## src/rtl/control_temperatura_if.sv

```systemverilog
// Bus between the thermal controller and the measurement unit / system side.
// Latency: none, wires only.
// Backpressure: lect stays high until temp_valida answers or the watchdog fires.
interface control_temperatura_if;
   logic       en_sist;
   logic [4:0] temperatura;
   logic       temp_valida;
   logic       lect;
   logic       en_m1;
   logic [4:0] temp_prom;
   logic       est_ventilador;
   logic       est_alarma;
   logic       err_sensor;
   logic [1:0] estados;

   // Controller side: issues reads and reports the thermal state.
   modport master (
      input  en_sist, temperatura, temp_valida,
      output lect, en_m1, temp_prom, est_ventilador, est_alarma, err_sensor, estados
   );

   // Environment side: measurement unit plus system enable.
   modport slave (
      output en_sist, temperatura, temp_valida,
      input  lect, en_m1, temp_prom, est_ventilador, est_alarma, err_sensor, estados
   );
endinterface

```

## src/rtl/control_temperatura.sv

```systemverilog
// Periodic sampler: 4 reads -> average -> fan/alarm hysteresis, with a sensor watchdog.
// Latency: 4th valid sample -> temp_prom +1 edge -> est_*/estados +2 edges.
// Backpressure: lect is held until temp_valida or TIMEOUT cycles, then fail-safe.
module control_temperatura #(
   parameter int PERIODO_MUESTRA = 16,
   parameter int TIMEOUT         = 8,
   parameter int UMBRAL_VENT     = 20,
   parameter int UMBRAL_ALARMA   = 28,
   parameter int HISTERESIS      = 2
) (
   input logic                   clock,
   input logic                   reset,
   control_temperatura_if.master bus
);

   localparam logic [1:0] REPOSO  = 2'd0;
   localparam logic [1:0] ESPERA  = 2'd1;
   localparam logic [1:0] LECTURA = 2'd2;
   localparam logic [1:0] EVALUA  = 2'd3;

   localparam int TW  = (PERIODO_MUESTRA > 2) ? $clog2(PERIODO_MUESTRA) : 1;
   localparam int TOW = (TIMEOUT > 2) ? $clog2(TIMEOUT) : 1;

   localparam logic [TW-1:0]  T_FIN  = TW'(PERIODO_MUESTRA - 1);
   localparam logic [TOW-1:0] TO_FIN = TOW'(TIMEOUT - 1);

   localparam logic [4:0] A_ON  = 5'(UMBRAL_ALARMA);
   localparam logic [4:0] A_OFF = 5'(UMBRAL_ALARMA - HISTERESIS);
   localparam logic [4:0] V_ON  = 5'(UMBRAL_VENT);
   localparam logic [4:0] V_OFF = 5'(UMBRAL_VENT - HISTERESIS);

   logic [1:0]     estado;
   logic [TW-1:0]  timer;
   logic [TOW-1:0] tcnt;
   logic [1:0]     ncnt;
   logic [6:0]     acc;
   logic [6:0]     suma;
   logic [4:0]     prom;
   logic           vent;
   logic           alarma;
   logic           err;
   logic [1:0]     est;
   logic           alarma_n;
   logic           vent_n;

   assign suma = acc + {2'b00, bus.temperatura};

   assign bus.lect           = (estado == LECTURA);
   assign bus.en_m1          = (estado != REPOSO);
   assign bus.temp_prom      = prom;
   assign bus.est_ventilador = vent;
   assign bus.est_alarma     = alarma;
   assign bus.err_sensor     = err;
   assign bus.estados        = est;

   // Hysteresis decision on the latched average; fan follows the new alarm state.
   always_comb begin
      alarma_n = alarma;
      if (prom >= A_ON)
         alarma_n = 1'b1;
      else if (prom < A_OFF)
         alarma_n = 1'b0;
      vent_n = vent;
      if (prom >= V_ON || alarma_n)
         vent_n = 1'b1;
      else if (prom < V_OFF)
         vent_n = 1'b0;
   end

   // Sequencer: wait period, read with watchdog, accumulate, evaluate.
   always_ff @(posedge clock) begin
      if (!reset) begin
         estado <= REPOSO;
         timer  <= '0;
         tcnt   <= '0;
         ncnt   <= '0;
         acc    <= '0;
         prom   <= '0;
         vent   <= 1'b0;
         alarma <= 1'b0;
         err    <= 1'b0;
         est    <= 2'b00;
      end else if (!bus.en_sist) begin
         // Disable drops everything except the last average.
         estado <= REPOSO;
         timer  <= '0;
         tcnt   <= '0;
         ncnt   <= '0;
         acc    <= '0;
         vent   <= 1'b0;
         alarma <= 1'b0;
         err    <= 1'b0;
         est    <= 2'b00;
      end else begin
         case (estado)
            REPOSO: begin
               vent   <= 1'b0;
               alarma <= 1'b0;
               err    <= 1'b0;
               est    <= 2'b00;
               timer  <= '0;
               estado <= ESPERA;
            end
            ESPERA: begin
               if (timer == T_FIN) begin
                  timer  <= '0;
                  tcnt   <= '0;
                  estado <= LECTURA;
               end else begin
                  timer <= timer + 1'b1;
               end
            end
            LECTURA: begin
               // A sample arriving on the last watchdog cycle still counts.
               if (bus.temp_valida) begin
                  tcnt <= '0;
                  if (ncnt == 2'd3) begin
                     prom   <= 5'(suma >> 2);
                     acc    <= '0;
                     ncnt   <= '0;
                     estado <= EVALUA;
                  end else begin
                     acc    <= suma;
                     ncnt   <= ncnt + 1'b1;
                     estado <= ESPERA;
                  end
               end else if (tcnt == TO_FIN) begin
                  tcnt   <= '0;
                  acc    <= '0;
                  ncnt   <= '0;
                  vent   <= 1'b1;
                  alarma <= 1'b1;
                  err    <= 1'b1;
                  est    <= 2'b11;
                  estado <= ESPERA;
               end else begin
                  tcnt <= tcnt + 1'b1;
               end
            end
            EVALUA: begin
               vent   <= vent_n;
               alarma <= alarma_n;
               err    <= 1'b0;
               est    <= alarma_n ? 2'b10 : (vent_n ? 2'b01 : 2'b00);
               estado <= ESPERA;
            end
            default: estado <= REPOSO;
         endcase
      end
   end

endmodule

```

## src/flat_wrapper.sv

```systemverilog
// flat-port wrapper written by rule: the top's interface ports become plain ports
module control_temperatura_flat 
#(
   parameter int PERIODO_MUESTRA = 16,
   parameter int TIMEOUT         = 8,
   parameter int UMBRAL_VENT     = 20,
   parameter int UMBRAL_ALARMA   = 28,
   parameter int HISTERESIS      = 2
)
  (clock, reset, bus_en_sist, bus_temperatura, bus_temp_valida, bus_lect, bus_en_m1, bus_temp_prom, bus_est_ventilador, bus_est_alarma, bus_err_sensor, bus_estados);
  control_temperatura_if bus_i ();
  input logic clock;
  input logic reset;
  input wire logic [$bits(bus_i.en_sist)-1:0] bus_en_sist;
  input wire logic [$bits(bus_i.temperatura)-1:0] bus_temperatura;
  input wire logic [$bits(bus_i.temp_valida)-1:0] bus_temp_valida;
  output wire logic [$bits(bus_i.lect)-1:0] bus_lect;
  output wire logic [$bits(bus_i.en_m1)-1:0] bus_en_m1;
  output wire logic [$bits(bus_i.temp_prom)-1:0] bus_temp_prom;
  output wire logic [$bits(bus_i.est_ventilador)-1:0] bus_est_ventilador;
  output wire logic [$bits(bus_i.est_alarma)-1:0] bus_est_alarma;
  output wire logic [$bits(bus_i.err_sensor)-1:0] bus_err_sensor;
  output wire logic [$bits(bus_i.estados)-1:0] bus_estados;
  assign bus_i.en_sist = bus_en_sist;
  assign bus_i.temperatura = bus_temperatura;
  assign bus_i.temp_valida = bus_temp_valida;
  assign bus_lect = bus_i.lect;
  assign bus_en_m1 = bus_i.en_m1;
  assign bus_temp_prom = bus_i.temp_prom;
  assign bus_est_ventilador = bus_i.est_ventilador;
  assign bus_est_alarma = bus_i.est_alarma;
  assign bus_err_sensor = bus_i.err_sensor;
  assign bus_estados = bus_i.estados;
  control_temperatura #(.PERIODO_MUESTRA(PERIODO_MUESTRA), .TIMEOUT(TIMEOUT), .UMBRAL_VENT(UMBRAL_VENT), .UMBRAL_ALARMA(UMBRAL_ALARMA), .HISTERESIS(HISTERESIS)) u_core (.clock(clock), .reset(reset), .bus(bus_i));
endmodule
```

## config.mk

```make
export PLATFORM = ihp-sg13g2
export DESIGN_NAME = control_temperatura_flat
export DESIGN_NICKNAME = d
export VERILOG_FILES = /design/src/rtl/control_temperatura_if.sv /design/src/rtl/control_temperatura.sv /design/src/flat_wrapper.sv
export SDC_FILE = /design/constraint.sdc
export NUM_CORES = 1
export LEC_CHECK = 0
export ABC_AREA = 0
export BUFFER_PORTS_ARGS = -buffer_cell sg13g2_buf_2
export CAP_MARGIN = 20
export CORE_MARGIN = 22
export CORE_UTILIZATION = 55
export CTS_BUF_LIST = sg13g2_buf_8
export CTS_CLUSTER_DIAMETER = 150
export CTS_CLUSTER_SIZE = 8
export DETAILED_ROUTE_END_ITERATION = 6
export GPL_TIMING_DRIVEN = 0
export PLACE_DENSITY = 0.74
export SLEW_MARGIN = 10
export SYNTH_ARGS = -nofsm -noshare
export SYNTH_HDL_FRONTEND = slang
export SYNTH_SLANG_ARGS = --single-unit
export TNS_END_PERCENT = 50
```

## constraint.sdc

```tcl
create_clock -name clock -period 3.2 [get_ports clock]
set_input_delay 0.64 -clock clock [delete_from_list [all_inputs] [get_ports clock]]
set_output_delay 0.64 -clock clock [all_outputs]
set_load 0.01 [all_outputs]
```

==> metrics.txt, run 1 <==
status=complete, no violations; setup bufs post-CTS=0; well-tap cell count=0; initial antenna violation count=0; htree depth=2; crit share post-route=0.499; 1st-iter DRT viols=between 90 and 100; via count=1,426; first-pass GRT wire length=between 8000 and 9000 microns; RSZ-0062 raised after global routing=no; row cnt=19; Worst Path Max Fanout=4; initial core utilization=0.562; post-CTS sizing=0; sw frac=0.144; sum of buffers and inverters on the critical path=1; IO Count=21; DRT Wirelength=~5000 microns; Hold WS=just under 0.3 ns; VDD IR-drop max=between 1000 and 1500 uV; # setup viols final=0; Final Wtd Congestion=about 0.50; max_cap viols=0; WL Metal2=about 2800 microns; crit end category=register; Worst-path clk slew=roughly 0.03 ns; vias in the first global route=1,460; DR pass1 iterations=4; crit path kind=in -> reg; post-synthesis cell count=slightly below 200; max_slew headroom=0.882; worst skew pair latency=around 0.15 ns; cell area power density=between 150 and 200 nW/um^2; largest delay contributor family on the critical path=simple AND/OR/NAND/NOR gates; Via density=~5.6; syn avg cell area=approximately 15 sq um; share of cells above drive strength 1=0.134; cell area after synthesis=2920 sq um; Leak=between 100 and 150 nW; Max Clock Freq=between 600 and 700 MHz; Net Sw Power=0.0981 mW; cts hold-fix bufs=0; largest net degree at the start of global routing=9; top post-synthesis cells by area=dfrbpq_1 45%, o21ai_1 5.9%, nor2_1 5.2%, nand2_1 5.0%, a21oi_1 4.7%; die area=13,700 sq um; Synth top area share=0.452; drt drc=0; # diodes=0; clk sinks=27; Synthesis Warnings=1; WP data arrival=1.62 ns; Hold Path Class=reg -> reg; area growth from synthesis to layout=18.4%; Internal=~0.6 mW; Finished Cell Area=around 3500 sq um; Tmin final=1.60 ns; Clock Power Share=0.287; TritonCTS Buffers=5; setup_tns=0 ns; Placed Area=3340 sq um; Gate power share=0.040; synthesis-stage register bit count=27; final hold vios=0; CP Launch Type=input pin; clock root buffer master=buf_8; max-slew violations=0; DR WL Metal3=2090 microns; Slew @ Worst Pin=between 0.2 and 0.3 ns; Avg WL per Cell=~20 microns; total gr overflow=0; Seq pwr share=0.673; Seq/Total Area, Yosys=0.452; nets=~260; max-fanout violation count=0; Crit path largest cell delay=~0.29 ns; Die Y=about 120 microns; Crit-path slowest cell=or4_2; Core Region=approximately 5200 sq um; Worst EP required=about 3.2 ns; routed wl Metal4=about 120 microns; crit-path cells=buf_2 > a22oi_1 > a221oi_1 > or4_2 > nand3_1 > mux2_1 > a21oi_2; CTS tree=built; count of cell types in the netlist=34; total track usage=0.0536; post-route antenna net violation count=0; width of the die=approximately 120 microns; Port Buf Inserts=20; final setup skew=0.00331 ns; top cell type by total area after synthesis=dfrbpq_1; Max Root-Sink Buffers=2; dpl hpwl=roughly 4000 microns
cells in the final DEF (no fill, tap or decap), types with 3 or more instances in the layout:
cell	instances
and2_1	8
buf_8	6
nand3_1	10
mux2_1	4
a21o_1	3
tiehi	27
buf_2	21
inv_1	10
nand2_1	20
a22oi_1	8
buf_1	9
nor2b_1	7
a21oi_1	15
nor3_1	4
o21ai_1	19
xnor2_1	6
nor2_1	21
nand2b_1	5
nand4_1	4
dfrbpq_1	27
path summary, 6_finish.rpt:
path	endpoint	slack (ns)	cells after the start	from
min reg2reg	u_core.bus.estados[0]	0.30	2	u_core.bus.estados[0]
max	u_core.acc[6]	1.60	7	bus_temperatura[1]
min	u_core.bus.estados[0]	0.30	2	u_core.bus.estados[0]
max reg2reg	u_core.bus.temp_prom[2]	1.70	10	u_core.estado[1]
flip-flops by register name (all words and copies together) (netlist names):
name,flops
u_core.timer,4
u_core.tcnt,3
u_core.bus.est_ventilador,1
u_core.acc,7
u_core.bus.temp_prom,5
u_core.estado,2
u_core.ncnt,2
u_core.bus.estados,2
u_core.bus.err_sensor,1
cell families after synthesis:
family | count (synthesis) | synth area share
buffers and inverters | 17 | 0.0490
xor gates and xnor gates | 8 | 0.0397
AOI/OAI and AO/OA | 48 | 0.163
muxes | 4 | 0.0248
other | 1 | 0.00248
and+or+nand+nor | 90 | 0.269
DFF | 27 | 0.452
power groups by stage:
stage / clock, mW / sequential, mW / combinational (mW)
6_report: 0.196 / 0.459 / 0.0271
5_1_grt: 0.211 / 0.458 / 0.0305
4_1_cts: 0.201 / 0.458 / 0.0265
3_5_place_dp: 0 / 0.463 / 0.0265
3_3_place_gp: 0 / 0.463 / 0.0243
2_1_floorplan: 0 / 0.463 / 0.0156
stage by stage:
step	cells	total power [mW]	utilization	setup slack [ns]
4_1_cts	253	0.686	0.665	1.61
2_1_floorplan	221	0.478	-	1.65
3_5_place_dp	247	0.489	0.641	1.46
5_1_grt	253	0.700	0.665	1.53
3_3_place_gp	241	0.487	0.633	1.49
6_report	253	0.682	0.665	1.60
per-layer routing:
| metal | share of wire | up-vias | global-route usage |
|---|---|---|---|
| Metal4 | 0.025 | 0 | 0 |
| Metal1 | - | 789 | - |
| Metal2 | 0.56 | 614 | 0.141 |
| Metal3 | 0.42 | 23 | 0.0815 |
| Metal5 | 0 | - | 0 |
area by class of cell:
type	instances	area [sq um]
Timing Repair Buffer	26	225
Clock inverter	1	5.44
Buffer	7	83.5
Fill cell	281	1740
Inverter	10	59.9
Clock buffer	5	118
Tie cell	27	196
Sequential cell	27	1320
Multi-Input combinational cell	150	1450
tightest hold or removal path, cell delays in order, from the launching register on:
cell and delay (ns):
dfrbpq_1 0.17, nand2_1 0.04, a21oi_1 0.05
cells in the mapped netlist, drive strengths merged:
master,n
and4,2
and2,8
nand3b,1
a21oi,16
tiehi,1
mux2,4
dfrbpq,27
xnor2,6
xor2,2
a221oi,2
nor2b,7
inv,10
o21ai,19
a21o,3
nand3,10
nor2,21
nand4,4
nor3,4
buf,7
nand2,21
a22oi,8
nor4,1
nand2b,5
or2,3
or4,2
and3,1
(Power assumes the default switching activity.)
==> run 2, diff against run 1 <==
--- a/config.mk
+++ b/config.mk
@@ -9,13 +9,13 @@
 export BUFFER_PORTS_ARGS = -buffer_cell sg13g2_buf_2
 export CAP_MARGIN = 20
 export CORE_MARGIN = 22
-export CORE_UTILIZATION = 55
+export CORE_UTILIZATION = 54
 export CTS_BUF_LIST = sg13g2_buf_8
 export CTS_CLUSTER_DIAMETER = 150
 export CTS_CLUSTER_SIZE = 8
 export DETAILED_ROUTE_END_ITERATION = 6
 export GPL_TIMING_DRIVEN = 0
-export PLACE_DENSITY = 0.74
+export PLACE_DENSITY = 0.76
 export SLEW_MARGIN = 10
 export SYNTH_ARGS = -nofsm -noshare
 export SYNTH_HDL_FRONTEND = slang
==> constraint.sdc (replaced) <==
create_clock -name clock -period 1.3 [get_ports clock]
set_input_delay 0.26 -clock clock [delete_from_list [all_inputs] [get_ports clock]]
set_output_delay 0.26 -clock clock [all_outputs]
set_load 0.01 [all_outputs]
==> run 2 against run 1 <==
  * Sequential cell count unchanged
  * Register-to-register slack got worse by 1.6 ns
  * First-iteration DRC count decreased by 27%
  * Highest routed layer unchanged
==> metrics.txt, run 2 (synthesized netlist as in run 1, its figures left out) <==
non-filler instance count after layout=261 (+3.2%); clk sinks=27 (unchanged); Avg WL per Cell=18.6 microns (-6.0%); Crit-path slowest cell=dfrbpq_1; CP Launch Type=register; drt drc=0 (unchanged); Worst-path clk slew=0.03 ns (about the same); VDD IR-drop max=2460 uV (+130%); worst hold path depth=2 (unchanged); Max Root-Sink Buffers=2 (unchanged); clock root buffer master=buf_8; routed wl Metal4=76 microns (-39%); DR pass1 iterations=4 (unchanged); largest delay contributor family on the critical path=buffers and inverters; cell area power density=472 nW/um^2 (+140%); IO Count=21 (unchanged); total gr overflow=0 (unchanged); nets=271 (+3.0%); Port Buf Inserts=20 (unchanged); CTS tree=built; sum of buffers and inverters on the critical path=5 (+4); cells on worst reg2reg path=10 (unchanged); well-tap cell count=0 (unchanged); register with the most flip-flops=u_core.acc; hold_sp=u_core.bus.estados[0]; Worst EP required=1.32 ns (-1.90 ns); RSZ-0062 raised after global routing=no; area growth from synthesis to layout=21.2%; final hold vios=0 (unchanged); Largest register FFs=7 (unchanged); Leak=124 nW (-0.22%); total track usage=0.0507 (-0.00291); width of the die=118 microns (+0.57%); commonest cells after routing, fill and taps aside=27 x tiehi, 25 x dfrbpq_1, 22 x buf_2; Via density=5.48 (-2.9%); crit path from=u_core.estado[1]; 1st-iter DRT viols=70 (-27%); DR WL Metal3=2170 microns (+4.1%); max_slew headroom=0.908 (+0.0262); Final Wtd Congestion=0.499 (-0.95%); largest net degree at the start of global routing=9 (unchanged); max-fanout violation count=0 (unchanged); WP data arrival=1.24 ns (-0.38 ns); Die Y=118 microns (+0.57%); # fillers=279 (-0.71%); CP Depth=10 (+3); initial core utilization=0.555 (-0.00734); final setup skew=0.00195 ns (-0.00136 ns); crit share post-route=0.938; crit-path cells=buf_2 > buf_4 > nand2_2 > inv_4 > and4_1 > buf_4 > buf_4 > nand3b_1 > mux2_1 > o21ai_1; crit path kind=reg -> reg; vias in the first global route=1,399 (-4.2%); post-route antenna net violation count=0 (unchanged); Slew @ Worst Pin=0.229 ns (-0.0657 ns); setup slack after layout=0.0804 ns (-1.52 ns); initial antenna violation count=0 (unchanged); Hold Path Class=reg -> reg; Crit path largest cell delay=0.17 ns (-0.12 ns); htree depth=2 (unchanged); DP Worst Slack=-0.176 ns (-1.64 ns); crit end category=register; row cnt=19 (unchanged); via count=1,429 (+0.21%); Tmin final=between 1 and 1.5 ns; first-pass GRT wire length=7880 microns (-6.2%); # diodes=0 (unchanged); Core Region=5270 sq um (+1.3%); Max Clock Freq=slightly above 800 MHz; DRT Wirelength=4860 microns (-3.0%); # setup viols final=0 (unchanged); max_cap viols=0 (unchanged); status=complete, no violations; dpl cells=247 (unchanged); most used cell, CP=buf_4; dpl hpwl=3640 microns (-8.9%); WL Metal2=2610 microns (-6.7%); max-slew violations=0 (unchanged); die area=13,800 sq um (+1.1%); Worst Path Max Fanout=8 (+4); share of cells above drive strength 1=0.153 (+0.0189); Worst R2R Start=u_core.estado[1]; TritonCTS Buffers=5 (unchanged); most common cell after layout, fill and taps aside=tiehi; worst skew pair latency=0.14 ns (about the same)
[run 2: timing repair]
| item | 4_1_cts | 5_1_grt |
|---|---|---|
| gates cloned | 0 | 0 |
| setup buffers | 1 | 7 |
| pin swaps | 1 | 5 |
| gates resized for setup | 3 | 4 |
| endpoints found under the setup margin | 6 | 4 |
| hold buffers | 0 | 0 |
[run 2: final timing paths]
check	to	slack, ns
max	u_core.bus.temp_prom[2]	0.08
min	u_core.bus.estados[0]	0.29
max reg2reg	u_core.bus.temp_prom[2]	0.08
min reg2reg	u_core.bus.estados[0]	0.29
[run 2: tightest hold or removal path: cells and delay by family (launching register included)]
| kind | cells | cell delay [ns] |
|---|---|---|
| simple gates | 1 | 0.03 |
| compound gates | 1 | 0.05 |
| flops | 1 | 0.17 |
[run 2: routing by layer]
metal	vias up	GRT usage	share of wire
Metal2	611	0.126	0.54
Metal1	802	-	-
Metal5	-	0	0
Metal3	16	0.0819	0.45
Metal4	0	0	0.016
[run 2: report_power, final]
| part | switching [mW] | internal [mW] |
|---|---|---|
| Clock | 0.192 | 0.286 |
| Sequential | 0.00199 | 1.13 |
| Combinational | 0.0436 | 0.0227 |
| Total | 0.238 | 1.44 |
[run 2: cell type report]
cell class | instances | area, sq um | share of cell area
Buffer | 7 | 83.5 | 0.0236
Tie cell | 27 | 196 | 0.0553
Clock inverter | 1 | 5.44 | 0.00154
Sequential cell | 27 | 1330 | 0.374
Multi-Input combinational cell | 150 | 1460 | 0.411
Clock buffer | 5 | 118 | 0.0333
Inverter | 10 | 59.9 | 0.0169
Timing Repair Buffer | 34 | 299 | 0.0845
[run 2: per-stage QoR]
| step | utilization | area, sq um | hold slack [ns] | power (mW) | TNS, ns |
|---|---|---|---|---|---|
| after floorplan | - | 3110 | 0.293 | 1.18 | 0 |
| after global routing | 0.672 | 3540 | 0.303 | 1.73 | 0 |
| after detailed placement | 0.633 | 3340 | 0.289 | 1.20 | -0.557 |
| after CTS | 0.659 | 3480 | 0.297 | 1.69 | 0 |
| after global placement | 0.625 | 3290 | 0.284 | 1.20 | -0.0310 |
| final | 0.672 | 3540 | 0.293 | 1.67 | 0 |
==> run 3, diff against run 2 <==
--- a/config.mk
+++ b/config.mk
@@ -15,7 +15,7 @@
 export CTS_CLUSTER_SIZE = 8
 export DETAILED_ROUTE_END_ITERATION = 6
 export GPL_TIMING_DRIVEN = 0
-export PLACE_DENSITY = 0.76
+export PLACE_DENSITY = 0.85
 export SLEW_MARGIN = 10
 export SYNTH_ARGS = -nofsm -noshare
 export SYNTH_HDL_FRONTEND = slang
==> run 3 against run 2 <==
  * Via count rose by 3.7%
  * Clock power grew 2%
  * Critical path depth is 4 lower
  * Sequential power about the same
  * Die area unchanged
  * Fmax decreased by 1.4%
  * Utilization fell by 0.17 points
==> metrics.txt, run 3 (synthesized netlist as in run 1, its figures left out) <==
status=complete, no violations; total track usage=0.0508 (+0.000149); Crit-path slowest cell=dfrbpq_1; final core occ=0.670 (-0.00172); Die Y=118 microns (unchanged); Multi-input gate area=1460 sq um (unchanged); Worst Path Max Fanout=7 (-1); Storage cell area=1320 sq um (-0.14%); max-fanout violation count=0 (unchanged); WP data arrival=1.26 ns (+0.02 ns); Hold Path Class=in -> reg; Max Root-Sink Buffers=2 (unchanged); via count=1,482 (+3.7%); nets=270 (-0.37%); share of cells above drive strength 1=0.150 (-0.00326); DP Worst Slack=-0.194 ns (-0.0178 ns); largest net degree at the start of global routing=9 (unchanged); first-pass GRT wire length=8040 microns (+1.9%); max_slew headroom=0.899 (-0.00905); crit path kind=reg -> reg; Via density=5.70 (+4.1%); most common cell after layout, fill and taps aside=tiehi; setup slack after layout=0.0626 ns (-0.0178 ns); TritonCTS Buffers=5 (unchanged); Slew @ Worst Pin=0.252 ns (+0.0227 ns); # fillers=269 (-3.6%); final hold vios=0 (unchanged); Avg WL per Cell=19.2 microns (+3.0%); Worst EP required=1.32 ns (about the same); # setup viols final=0 (unchanged); CTS tree=built; Placed Area=3340 sq um (unchanged); well-tap cell count=0 (unchanged); DR pass1 iterations=4 (unchanged); clock root buffer master=buf_8; DRT Wirelength=4980 microns (+2.6%); R2R setup slack=0.06 ns (-0.02 ns); Hold WS=0.297 ns (+0.00416 ns); dpl cells=247 (unchanged); Final Wtd Congestion=0.495 (-0.92%); register with the most flip-flops=u_core.acc; 1st-iter DRT viols=62 (-11%); RSZ-0062 raised after global routing=yes; cell area power density=476 nW/um^2 (+0.71%); largest delay contributor family on the critical path=simple AND/OR/NAND/NOR gates; Crit path largest cell delay=0.25 ns (+0.08 ns); non-filler instance count after layout=260 (-0.38%); max_cap viols=0 (unchanged); total gr overflow=0 (unchanged); width of the die=118 microns (unchanged); dpl hpwl=3720 microns (+2.2%); area growth from synthesis to layout=20.8%; crit share post-route=0.952 (+0.0137); Max Clock Freq=808 MHz (-1.4%); CP Launch Type=register; crit end category=register; Tmin final=1.24 ns (+0.0178 ns); max-slew violations=0 (unchanged); Leak=126 nW (+2.1%); commonest cells after routing, fill and taps aside=27 x tiehi, 26 x dfrbpq_1, 22 x buf_2; vias in the first global route=1,419 (+1.4%); initial antenna violation count=0 (unchanged); VDD IR-drop max=4050 uV (+65%); setup_tns=0 ns (unchanged); # diodes=0 (unchanged); htree depth=2 (unchanged); initial core utilization=0.555 (unchanged); Largest register FFs=7 (unchanged); Core Region=5270 sq um (unchanged); sum of buffers and inverters on the critical path=0 (-5); post-route antenna net violation count=0 (unchanged); clk sinks=27 (unchanged); Finished Cell Area=3530 sq um (-0.26%); drt drc=0 (unchanged); die area=13,800 sq um (unchanged); Worst-path clk slew=0.03 ns (about the same); Tot Pwr=1.68 mW (+0.45%); IO Count=21 (unchanged); crit-path cells=nand2_1 > a221oi_1 > or4_2 > nand3_1 > mux2_1 > a21oi_2; worst skew pair latency=0.14 ns (about the same); final setup skew=0.00157 ns (-0.000378 ns); row cnt=19 (unchanged); Port Buf Inserts=20 (unchanged)
-- run 3: metal layers --
layer	track usage	wire, microns	up-vias
Metal2	0.131	2780	659
Metal4	0	73	0
Metal3	0.0786	2130	22
Metal5	0	0	-
Metal1	-	-	801
-- run 3: layout make-up --
type / count / share of cell area
plain buffers: 7 / 0.0236
clock buffers: 5 / 0.0334
clock inverters: 1 / 0.00154
inverters: 10 / 0.0169
multi-input cells: 150 / 0.412
flip-flops and latches: 27 / 0.375
tie cells: 27 / 0.0554
repair buffers: 33 / 0.0826
-- run 3: path summary, 6_finish.rpt --
check | startpoint | endpoint | depth (start not counted)
min reg2reg | u_core.bus.estados[0] | u_core.bus.estados[0] | 2
min | bus_en_sist | u_core.acc[3] | 2
max | u_core.acc[3] | u_core.acc[6] | 6
max reg2reg | u_core.acc[3] | u_core.acc[6] | 6
-- run 3: what timing repair did --
| action | 4_1_cts | 5_1_grt |
|---|---|---|
| endpoints found under the hold margin | 0 | 0 |
| setup buffers | 1 | 6 |
| hold buffers | 0 | 0 |
| endpoints found under the setup margin | 6 | 3 |
| pin swaps | 1 | 4 |
| gates resized for setup | 4 | 2 |
| cloned | 0 | 0 |
-- run 3: where the power goes --
| part | switching (mW) | internal, mW |
|---|---|---|
| Clock | 0.200 | 0.286 |
| Combinational | 0.0433 | 0.0227 |
| Sequential | 0.00189 | 1.13 |
| Total | 0.245 | 1.44 |
